<file path="config.mk">
export PLATFORM = ihp-sg13g2
export DESIGN_NAME = cdd_timer_ctrl
export DESIGN_NICKNAME = d
export VERILOG_FILES = /design/src/rtl/cdd_timer_pkg.sv /design/src/rtl/cdd_prescale.sv /design/src/rtl/cdd_timer_ctrl.sv
export SDC_FILE = /design/constraint.sdc
export NUM_CORES = 1
export LEC_CHECK = 0
export ABC_AREA = 1
export BUFFER_PORTS_ARGS = -buffer_cell sg13g2_buf_4
export CORE_MARGIN = 25
export CORE_UTILIZATION = 40
export DETAILED_ROUTE_END_ITERATION = 12
export PLACE_DENSITY = 0.64
export SLEW_MARGIN = 25
export SYNTH_ARGS = -nofsm -noshare
export SYNTH_HDL_FRONTEND = slang
export SYNTH_HIERARCHICAL = 1
export SYNTH_SLANG_ARGS = --single-unit
</file>
<file path="constraint.sdc">
create_clock -name CLK -period 2.05 [get_ports CLK]
set_clock_uncertainty 0.15 [all_clocks]
set_input_delay 0.205 -clock CLK [delete_from_list [all_inputs] [get_ports CLK]]
set_output_delay 0.205 -clock CLK [all_outputs]
set_load 0.02 [all_outputs]
</file>
<file path="src/rtl/cdd_timer_pkg.sv">
// Shared types and helpers for the BCD countdown timer control stage.
package cdd_timer_pkg;

  typedef enum logic [2:0] {
    IDLE,
    LOAD,
    RUN,
    HOLD,
    EXPIRE,
    ABORT
  } state_e;

  localparam state_e RESET_STATE = ABORT;

  function automatic logic bcd8_valid(input logic [7:0] v);
    return (v[7:4] <= 4'd9) && (v[3:0] <= 4'd9);
  endfunction

endpackage

</file>
<file path="src/rtl/cdd_prescale.sv">
// Count-tick prescaler: counts 0..PRESCALE-1 while enabled, flags the last count.
module cdd_prescale #(
  parameter int PRESCALE = 10,
  parameter int PW       = 16
) (
  input  logic clk_i,
  input  logic clr_i,
  input  logic en_i,
  output logic tick_o
);

  localparam logic [PW-1:0] TERM = PW'(PRESCALE - 1);

  logic [PW-1:0] cnt_q, cnt_d;

  always_comb begin
    cnt_d = cnt_q;
    if (clr_i) begin
      cnt_d = '0;
    end else if (en_i) begin
      cnt_d = (cnt_q == TERM) ? '0 : cnt_q + 1'b1;
    end
  end

  always_ff @(posedge clk_i) begin
    cnt_q <= cnt_d;
  end

  assign tick_o = (cnt_q == TERM);

endmodule

</file>
<file path="src/rtl/cdd_timer_ctrl.sv">
// Countdown timer control for a two-digit BCD down counter: load, tick, pause,
// abort, auto-reload and terminal-count detection via the counter's CAO.
module cdd_timer_ctrl
  import cdd_timer_pkg::*;
#(
  parameter int PRESCALE = 10,
  parameter int PW       = 16
) (
  input  logic       CLK,
  input  logic       RSTN,
  input  logic       START,
  input  logic       STOP,
  input  logic       PAUSE,
  input  logic       AUTO_RELOAD,
  input  logic [7:0] PRESET,
  input  logic       CAO,
  output logic [7:0] D,
  output logic       LD,
  output logic       EN,
  output logic       CAI,
  output logic       CLR,
  output logic       DONE,
  output logic       BUSY,
  output logic       ERR
);

  state_e     state_q;
  logic [7:0] preset_q;
  logic       reload_q;
  logic       err_q;
  logic       tick;
  logic       start_ok;
  logic       start_bad;

  always_comb begin
    start_ok  = 1'b0;
    start_bad = 1'b0;
    if (START && (state_q inside {IDLE, RUN, HOLD, EXPIRE})) begin
      start_ok  = bcd8_valid(PRESET);
      start_bad = !bcd8_valid(PRESET);
    end
  end

  // Prescaler runs only in RUN, freezes in HOLD and restarts from zero otherwise.
  cdd_prescale #(
    .PRESCALE (PRESCALE),
    .PW       (PW)
  ) u_presc (
    .clk_i  (CLK),
    .clr_i  (!RSTN || !(state_q inside {RUN, HOLD})),
    .en_i   (state_q == RUN),
    .tick_o (tick)
  );

  always_ff @(posedge CLK) begin
    if (!RSTN) begin
      state_q  <= RESET_STATE;
      preset_q <= 8'h00;
      reload_q <= 1'b0;
      err_q    <= 1'b0;
    end else begin
      err_q <= 1'b0;
      if (STOP) begin
        state_q <= ABORT;
      end else if (start_ok) begin
        state_q  <= LOAD;
        preset_q <= PRESET;
        reload_q <= AUTO_RELOAD;
      end else begin
        err_q <= start_bad;
        case (state_q)
          IDLE:    state_q <= IDLE;
          LOAD:    state_q <= RUN;
          RUN: begin
            if (CAO)        state_q <= EXPIRE;
            else if (PAUSE) state_q <= HOLD;
          end
          HOLD:    if (!PAUSE) state_q <= RUN;
          EXPIRE:  state_q <= reload_q ? RUN : IDLE;
          ABORT:   state_q <= IDLE;
          default: state_q <= ABORT;
        endcase
      end
    end
  end

  assign D    = preset_q;
  assign LD   = (state_q == LOAD) || ((state_q == EXPIRE) && reload_q);
  assign EN   = (state_q == RUN);
  assign CAI  = (state_q == RUN) && tick;
  assign CLR  = (state_q == ABORT) || ((state_q == EXPIRE) && !reload_q);
  assign DONE = (state_q == EXPIRE);
  assign BUSY = state_q inside {LOAD, RUN, HOLD, EXPIRE};
  assign ERR  = err_q;

endmodule

</file>
==> metrics.cfg, run 1 <==
[status]
status=finished clean

[sta]
period_share_pct=92.3
setup_violations=0
slew_headroom_pct=87.8
drv_fanout=0
fin_crit_ns=1.89
max_freq_mhz=529
worst_pin_slew_ns=0.305
hold_ws_ns=0.0335
finalMaxSlewViolations=0
hold_viol=0

[grt]
grt_pass1_vias=1434
grt_max_degree=9
globalRoutemetal3Util_pct=6.53
grt.total_usage_pct=4.06
grt-busiest-layer=Metal2
grt_pass1_wl_um=8060
use_metal4_pct=0
antenna_found_initial=0
use_metal2_pct=10.1
grt_remaining_overflow=0

[placed_design]
place_congestion=0.502
dp.cells=260
hpwlAfterDp_um=4010
io_buffers=29

[layout]
n_antenna_cell=0
fillers=437
final_nets=288
final_cells=274
drive_gt1_share_pct=22.6
syn2layout_area_growth_pct=27.1
register_area_mm2=0.00142
multi_input_area_mm2=0.00125

[synthesis]
synth_area_per_cell_um2=14.5
synth.yosys.seq_area_share_pct=48.6
ys_ff_latch=29
post_synth_main_area_contributors=dfrbpq_1, nand2_1, inv_1
syn_inst=202
netlist_top_cells_count=inv_1, dfrbpq_1, nand2_1
synthesis.area_mm2=0.00292
synthDistinctLibCells=25
synth_area_leader_cell=dfrbpq_1
yosysMostFrequentCell=inv_1
yosys_warnings=4
ys.flop_type=dfrbpq_1
netlist.area_leader.share_pct=48.6

[worst_setup_path]
required_ns=2.00
r2r_start=state_q[1]
critPathMostFrequentCell=nor3_2
r2r-end=u_presc/cnt_q[15]
path_cells=inv_4, nor3_2, inv_2, nor3_2, nand4_1, buf_2, nor3_2, nand3_1, nor3_2, nand2_2, nand2_1, nor2b_2
crit_path_top_delay_cell=dfrbpq_1
r2r_slack_ns=0.16
critPathMaxFanout=5
start_kind=register
worstSetupPathType=reg2reg
worstPathArrival_ns=1.84
ff2ff_path_depth=12
critPathLaunch=state_q[1]
cpPeakStageDelay_ns=0.25
cp-endpoint=u_presc/cnt_q[15]
end_kind=register

[die]
fp.dieW_um=135
floorplan.initialDensity_pct=41.3
io_pins=30
die_area_mm2=0.0183
rows=22
tap_cells=0
core_mm2=0.00707
die_h_um=135

[cts]
cts_buffers=9
cts_tree=done
clk_latency_ns=0.22
root_buffer=buf_4
cts.path.max_buffers=2
cts.clk_slew.worst_paths_ns=0.04
clock-sinks=29
htreeDepth=3

[detailed_routing]
wire_per_inst_um=18.5
vias_per_cell=5.09
wl_metal4_um=187
dr_wl_metal3_um=2220
route.detailed.drc=0
first_iter_violations=68
drtPass1Iterations=4
routed_wl_um=5080
routedLengthmetal2_um=2670
postRouteAntennaNets=0
num_vias=1394

[pwr]
p_leak_nw=223
ir_drop_mv=1.71
p_per_area_mw_per_mm2=310

[run]
max_cap_violations=0

[hold_path]
hold_path_class=in2reg

==> layout by cell type, fill, tap and decap left out <==
cell and n:
a21oi_1 4, a22oi_1 2, and2_1 2, buf_1 7, buf_2 1, buf_4 38
dfrbpq_1 29, dlygate4sd3_1 1, inv_1 35, inv_2 1, inv_4 1, nand2_1 26
nand2_2 4, nand2b_1 1, nand2b_2 9, nand3_1 5, nand4_1 12, nor2_1 18
nor2_2 2, nor2b_1 14, nor2b_2 2, nor3_1 15, nor3_2 4, nor4_1 4
o21ai_1 8, tiehi 29
==> logic make-up after synthesis <==
family | Yosys count | synth area share, %
DFF | 29 | 48.6
other | 2 | 0.497
and+or+nand+nor | 118 | 38.2
AOI/OAI and AO/OA | 14 | 4.47
buffers and inverters | 39 | 8.20
==> flip-flops by register name, indices dropped and copies added, names as in the netlist <==
| register | count |
|---|---|
| D | 8 |
| u_presc/cnt_q | 16 |
| ERR | 1 |
| reload_q | 1 |
| state_q | 3 |
==> final cells by class <==
cell class	count	area share, %
multi-input combinational	132	33.6
inverter	34	5.18
clock buffer	9	3.52
timing repair buffer	38	13.4
clock inverter	3	0.440
sequential	29	38.3
tie	29	5.67
==> per-layer routing <==
layer / vias to the layer above / share of wire (%)
Metal3: 27 / 44
Metal1: 788 / -
Metal5: - / 0
Metal4: 0 / 3.7
Metal2: 579 / 53
==> stage by stage <==
step / worst slack [ns] / util (%) / cell area [um2] / total power (W) / TNS [ns]
final: 0.158 / 52.6 / 3710 / 0.00115 / 0
after global placement: 0.272 / 50.1 / 3540 / 0.000856 / 0
after floorplan: 0.220 / - / 3120 / 0.000823 / 0
after CTS: 0.185 / 52.4 / 3710 / 0.00116 / 0
after detailed placement: 0.210 / 50.1 / 3540 / 0.000857 / 0
after global routing: -0.0381 / 52.6 / 3710 / 0.00120 / -0.0461
==> worst min-delay path by stage <==
stage	slack, ns	end	cells past startpoint	start
2_1_floorplan	0.14	u_presc/cnt_q[6]	2	u_presc/cnt_q[6]
3_3_place_gp	0.16	u_presc/cnt_q[11]	2	u_presc/cnt_q[11]
3_5_place_dp	0.16	u_presc/cnt_q[11]	2	u_presc/cnt_q[11]
4_1_cts	0.02	state_q[2]	3	STOP
5_1_grt	0.03	state_q[2]	3	STOP
6_report	0.03	state_q[2]	3	STOP
==> critical path, delay by kind of cell (launching register included) <==
family,cells,cell delay [ns]
buf+inv,3,0.24
simple gates,9,1.12
flops,1,0.25
==> what timing repair did <==
action | in CTS | in global routing
endpoints found under the hold margin | 2 | 0
gates resized for setup | 0 | 0
setup buffers | 0 | 1
setup endpoints to repair | 0 | 2
hold buffers | 1 | 0
==> power by group <==
part	total, W	internal (W)	switching [W]
Clock	0.000303	0.000164	0.000139
Combinational	0.0000754	0.0000377	0.0000377
Sequential	0.000774	0.000770	0.00000411
No activity file was read; power rests on OpenSTA's default activity.
==> run 2: changes to the inputs <==
Settings changed: BUFFER_PORTS_ARGS -buffer_cell sg13g2_buf_4 to unset, DONT_BUFFER_PORTS set to 1, PLACE_DENSITY 0.64 to 0.59.
==> run 2 against run 1 <==
Die area is the same. Sequential share of layout area rose by 4.3 points. Highest routed layer unchanged. Cell area decreased by 10%. Fmax increased by 5.0%. Combinational power fell by 34%. Setup slack better by 0.089 ns. Critical path type unchanged.
==> metrics.cfg, run 2 (synthesized netlist as in run 1, its figures left out) <==
[status]
status=finished clean

[worst_setup_path]
ff2ff_path_depth=12  ; unchanged
r2r_slack_ns=0.25  ; +0.09 ns
critPathMostFrequentCell=nor3_2
r2r_start=state_q[1]
end_kind=register
critPathBufInv=3  ; unchanged
start_kind=register
r2r-end=u_presc/cnt_q[15]
crit_path_top_delay_cell=dfrbpq_1
path_cells=inv_4, nor3_2, inv_2, nor3_2, nand4_1, buf_2, nor3_2, nand3_1, nor3_2, nand2_2, nand2_1, nor2b_2
critPathMaxFanout=5  ; unchanged
cpPeakStageDelay_ns=0.25  ; about the same
worstSetupPathType=reg2reg
cp_top_family=simple AND/OR/NAND/NOR gates
worstPathArrival_ns=1.75  ; -0.09 ns
crit_cells=12  ; unchanged
required_ns=2.00  ; about the same

[placed_design]
io_buffers=0  ; -100%
hpwlAfterDp_um=3900  ; -2.7%
pre_cts_slack_ns=0.222  ; +0.0118 ns
place_congestion=0.480  ; -4.4%
dp.cells=230  ; -12%

[layout]
top_register=u_presc/cnt_q
final_cells=249  ; -9.1%
register_area_mm2=0.00142  ; unchanged
fillers=437  ; unchanged
drive_gt1_share_pct=13.3  ; -9.4 points
most-common-layout-cells=inv_1, dfrbpq_1, tiehi
syn2layout_area_growth_pct=14.3
finish.utilization_pct=47.3  ; -5.3 points
multi_input_area_mm2=0.00125  ; unchanged
final_common_cell=inv_1
n_antenna_cell=0  ; unchanged
final_nets=263  ; -8.7%
largest_reg_flops=16  ; unchanged

[die]
die_h_um=135  ; unchanged
core_mm2=0.00707  ; unchanged
floorplan.initialDensity_pct=41.3  ; unchanged
die_area_mm2=0.0183  ; unchanged
io_pins=30  ; unchanged
rows=22  ; unchanged
tap_cells=0  ; unchanged
fp.dieW_um=135  ; unchanged

[detailed_routing]
routedLengthmetal2_um=2710  ; +1.6%
vias_per_cell=5.16  ; +1.4%
route.detailed.drc=0  ; unchanged
wire_per_inst_um=19.6  ; +5.6%
first_iter_violations=79  ; +16%
wl_metal4_um=29  ; -84%
drtPass1Iterations=4  ; unchanged
routed_wl_um=4870  ; -4.1%
dr_wl_metal3_um=2130  ; -4.2%
postRouteAntennaNets=0  ; unchanged
num_vias=1284  ; -7.9%

[run]
max_cap_violations=0  ; unchanged

[hold_path]
hold_path_class=in2reg
hp-start=CAO
holdPathStages=3  ; unchanged
whs_endpoint=state_q[1]

[sta]
slew_headroom_pct=87.8  ; about the same
period_share_pct=87.9  ; -4.4 points
rsz0062_at_grt=no
tns_ns=0  ; unchanged
fin_crit_ns=1.80  ; -0.0892 ns
setup_violations=0  ; unchanged
finalMaxSlewViolations=0  ; unchanged
worst_pin_slew_ns=0.306  ; +0.000818 ns
drv_fanout=0  ; unchanged
fin_ws_ns=0.247  ; +0.0892 ns
max_freq_mhz=555  ; +5.0%
hold_viol=0  ; unchanged

[grt]
antenna_found_initial=0  ; unchanged
grt_pass1_vias=1273  ; -11%
grt_max_degree=12  ; +3
grt.total_usage_pct=4.01  ; -0.050 points
grt_remaining_overflow=0  ; unchanged
grt_pass1_wl_um=7740  ; -4.0%

[pwr]
p_per_area_mw_per_mm2=337  ; +8.7%
p_leak_nw=242  ; +8.8%
ir_drop_mv=2.61  ; +53%
power.total_w=0.00113  ; -2.3%

[cts]
cts_resized=0  ; unchanged
cts.clk_slew.worst_paths_ns=0.04  ; about the same
clk_latency_ns=0.22  ; about the same
cts_tree=done
cts_buffers=9  ; unchanged
clock-sinks=29  ; unchanged
cts.path.max_buffers=2  ; unchanged
root_buffer=buf_4
htreeDepth=3  ; unchanged

## run 2: cell types whose count changed in the layout (fill, tap and decap cells not counted), sizes merged
cell / before / now
buf: 46 / 19
dlygate4sd3: 1 / 3
## run 2: worst max path at each step
stage	start	to
floorplan	state_q[1]	u_presc/cnt_q[15]
global placement	state_q[1]	u_presc/cnt_q[15]
detailed placement	state_q[1]	u_presc/cnt_q[15]
CTS	state_q[1]	u_presc/cnt_q[15]
global route	state_q[1]	u_presc/cnt_q[15]
finish	state_q[1]	u_presc/cnt_q[15]
## run 2: metrics by stage
step           hold slack, ns  area [um2]
4_1_cts               0.00791        3310
2_1_floorplan           0.135        3120
3_5_place_dp            0.155        3110
5_1_grt                0.0160        3340
6_report               0.0164        3340
3_3_place_gp            0.153        3110
## run 2: worst reg2reg max path, stage delays in order (launching register included)
cell and delay [ns]:
dfrbpq_1 0.25, inv_4 0.06, nor3_2 0.09, inv_2 0.06, nor3_2 0.15, nand4_1 0.14, buf_2 0.11, nor3_2 0.11
nand3_1 0.18, nor3_2 0.17, nand2_2 0.08, nand2_1 0.04, nor2b_2 0.09
## run 2: layer usage
metal / vias to the layer above / track usage, % / share of wire [%]
Metal1: 734 / - / -
Metal2: 544 / 10.2 / 56
Metal3: 6 / 6.30 / 44
Metal4: 0 / 0 / 0.60
Metal5: - / 0 / 0
## run 2: power breakdown
part | internal (W) | switching, W
clock network | 0.000164 | 0.000135
registers | 0.000770 | 0.00000657
logic | 0.0000190 | 0.0000311
## run 2: timing repair
item | in CTS | in global routing
setup endpoints to repair | 0 | 2
endpoints found under the hold margin | 15 | 0
hold buffers | 3 | 0
setup buffers | 0 | 3
## run 2: area by class of cell
type	count	area share, %
sequential	29	42.5
inverter	34	5.76
clock buffer	9	3.91
clock inverter	3	0.489
tie	29	6.30
timing repair buffer	13	3.69
multi-input combinational	132	37.3
==> run 3: changes to the inputs <==
Settings changed: ABC_AREA 1 to unset, MAX_ROUTING_LAYER set to Metal4.
==> run 3 against run 2 <==
Critical path depth decreased by 5. Synthesized cell count decreased by 16%. Setup slack improved by 0.17 ns. Non-clock buffer count decreased by 4. Die area decreased by 0.82%. Combinational power decreased by 26%. Final cell count decreased by 16%. Utilization decreased by 1.0 points. Wire length decreased by 2.8%. Critical path type unchanged. Largest cell class unchanged.
==> metrics.cfg, run 3 <==
[sta]
fin_ws_ns=0.418  ; +0.171 ns
tns_ns=0  ; unchanged
worst_pin_slew_ns=0.293  ; -0.0132 ns
period_share_pct=79.6  ; -8.3 points
fin_crit_ns=1.63  ; -0.171 ns
finalMaxSlewViolations=0  ; unchanged
max_freq_mhz=613  ; +10%
rsz0062_at_grt=no
drv_fanout=0  ; unchanged
setup_violations=0  ; unchanged
hold_viol=0  ; unchanged
slew_headroom_pct=88.3  ; +0.53 points

[cts]
hold_buffers=4  ; +1
cts_resized=0  ; unchanged
root_buffer=buf_4
htreeDepth=3  ; unchanged
clk_latency_ns=0.22  ; about the same
clock-sinks=29  ; unchanged
cts.path.max_buffers=2  ; unchanged
cts.clk_slew.worst_paths_ns=0.04  ; about the same
cts_tree=done
cts_buffers=9  ; unchanged
cts_setup_buffers=0  ; unchanged

[die]
die_area_mm2=0.0182  ; -0.82%
floorplan.initialDensity_pct=41.3  ; -0.073 points
core_mm2=0.00699  ; -1.1%
io_pins=30  ; unchanged
fp.dieW_um=135  ; -0.41%
rows=22  ; unchanged
die_h_um=135  ; -0.41%
tap_cells=0  ; unchanged

[placed_design]
dp.cells=194  ; -16%
place_congestion=0.638  ; +33%
io_buffers=0  ; unchanged
pre_cts_slack_ns=0.433  ; +0.211 ns
hpwlAfterDp_um=3720  ; -4.7%

[grt]
grt_pass1_wl_um=7330  ; -5.3%
grt_pass1_vias=1158  ; -9.0%
grt_remaining_overflow=0  ; unchanged
grt.total_usage_pct=5.34  ; +1.3 points
antenna_found_initial=0  ; unchanged
grt_max_degree=21  ; +9

[layout]
fillers=431  ; -1.4%
top_register=u_presc/cnt_q
final_nets=224  ; -15%
largest_reg_flops=16  ; unchanged
most-common-layout-cells=dfrbpq_1, tiehi, nor2_1
n_antenna_cell=0  ; unchanged
finish.utilization_pct=46.2  ; -1.0 points
register_area_mm2=0.00142  ; unchanged
syn2layout_area_growth_pct=12.0
drive_gt1_share_pct=6.67  ; -6.6 points
multi_input_area_mm2=0.00130  ; +3.9%
final_cells=210  ; -16%

[detailed_routing]
wire_per_inst_um=22.6  ; +15%
vias_per_cell=5.56  ; +7.8%
first_iter_violations=92  ; +16%
num_vias=1167  ; -9.1%
postRouteAntennaNets=0  ; unchanged
routed_wl_um=4740  ; -2.8%
route.detailed.drc=0  ; unchanged
drtPass1Iterations=4  ; unchanged

[synthesis]
syn_inst=170  ; -16%
ys.flop_type=dfrbpq_1
synthDistinctLibCells=27  ; +8.0%
synth_area_leader_cell=dfrbpq_1
yosysMostFrequentCell=dfrbpq_1
synth_area_per_cell_um2=17.0  ; +17%
synth.yosys.seq_area_share_pct=49.3  ; +0.64 points
post_synth_main_area_contributors=dfrbpq_1, mux2_1, and2_1
yosys_warnings=4  ; unchanged
netlist_top_cells_count=dfrbpq_1, nor2_1, and2_1
netlist.area_leader.share_pct=49.3  ; +0.64 points
ys_ff_latch=29  ; unchanged
synthesis.area_mm2=0.00288  ; -1.3%

[hold_path]
hold_path_class=in2reg
holdPathStages=2  ; -1

[worst_setup_path]
worstSetupPathType=reg2reg
cpPeakStageDelay_ns=0.24  ; about the same
required_ns=2.00  ; about the same
ff2ff_path_depth=7  ; -5
worstPathArrival_ns=1.58  ; -0.17 ns
start_kind=register
end_kind=register
path_cells=nor2b_2, nor2b_1, nand4_1, buf_1, nor4_1, xnor2_1, nor2_1
crit_path_top_delay_cell=dfrbpq_1
critPathMaxFanout=7  ; +2

[pwr]
ir_drop_mv=1.62  ; -38%
p_leak_nw=243  ; +0.30%
p_per_area_mw_per_mm2=345  ; +2.2%

[run]
max_cap_violations=0  ; unchanged

[status]
status=finished clean

==> run 3: cell count changes after synthesis, sizes merged, moves of 7 or more <==
| cell | change |
|---|---|
| nand4 | -9 |
| and2 | +18 |
| mux2 | +12 |
| nand2b | -7 |
| inv | -24 |
| nor2b | -8 |
| xnor2 | +12 |
| nor3 | -12 |
| nand2 | -23 |
==> run 3: logic make-up after synthesis <==
kind of cell	count (synthesis)	synth area share, %
simple gates	85	27.2
flops	29	49.3
buf+inv	18	5.29
xor+xnor	14	7.05
mux	12	7.55
compound gates	10	3.15
other cells	2	0.503
==> run 3: worst paths after layout <==
check             slack, ns          endpoint        startpoint
setup reg to reg       0.42  u_presc/cnt_q[9]        state_q[1]
setup / recovery       0.42  u_presc/cnt_q[9]        state_q[1]
hold reg to reg        0.19  u_presc/cnt_q[5]  u_presc/cnt_q[5]
hold / removal         0.03          reload_q       AUTO_RELOAD
==> run 3: cell type report <==
class / instances / share of cell area, %
Clock inverter: 3 / 0.506
Sequential cell: 29 / 44.0
Tie cell: 29 / 6.52
Multi-Input combinational cell: 121 / 40.1
Clock buffer: 9 / 4.04
Inverter: 10 / 1.69
Timing Repair Buffer: 9 / 3.15
==> run 3: metrics by stage <==
stage | area [um2] | power, W | hold slack (ns)
CTS | 3230 | 0.00112 | 0.0197
global route | 3230 | 0.00115 | 0.00957
detailed placement | 3020 | 0.000813 | 0.129
floorplan | 3080 | 0.000812 | 0.116
finish | 3230 | 0.00111 | 0.0282
global placement | 3020 | 0.000812 | 0.122
==> run 3: worst max-delay path, delay by kind of cell, from the launching register on <==
kind	cells	cell delay (ns)
xor gates and xnor gates	1	0.14
buffers and inverters	1	0.19
and+or+nand+nor	5	0.80
DFF	1	0.24
==> run 3: routing by layer <==
layer	part of all wire, %	routed length (um)	GRT usage [%]
Metal4	3.0	142	0
Metal3	44	2100	6.08
Metal2	53	2500	9.71
Metal5	0	0	-
==> run 3: power breakdown <==
part	switching (W)	internal, W
Sequential	0.00000503	0.000767
Combinational	0.0000221	0.0000150
Clock	0.000140	0.000164
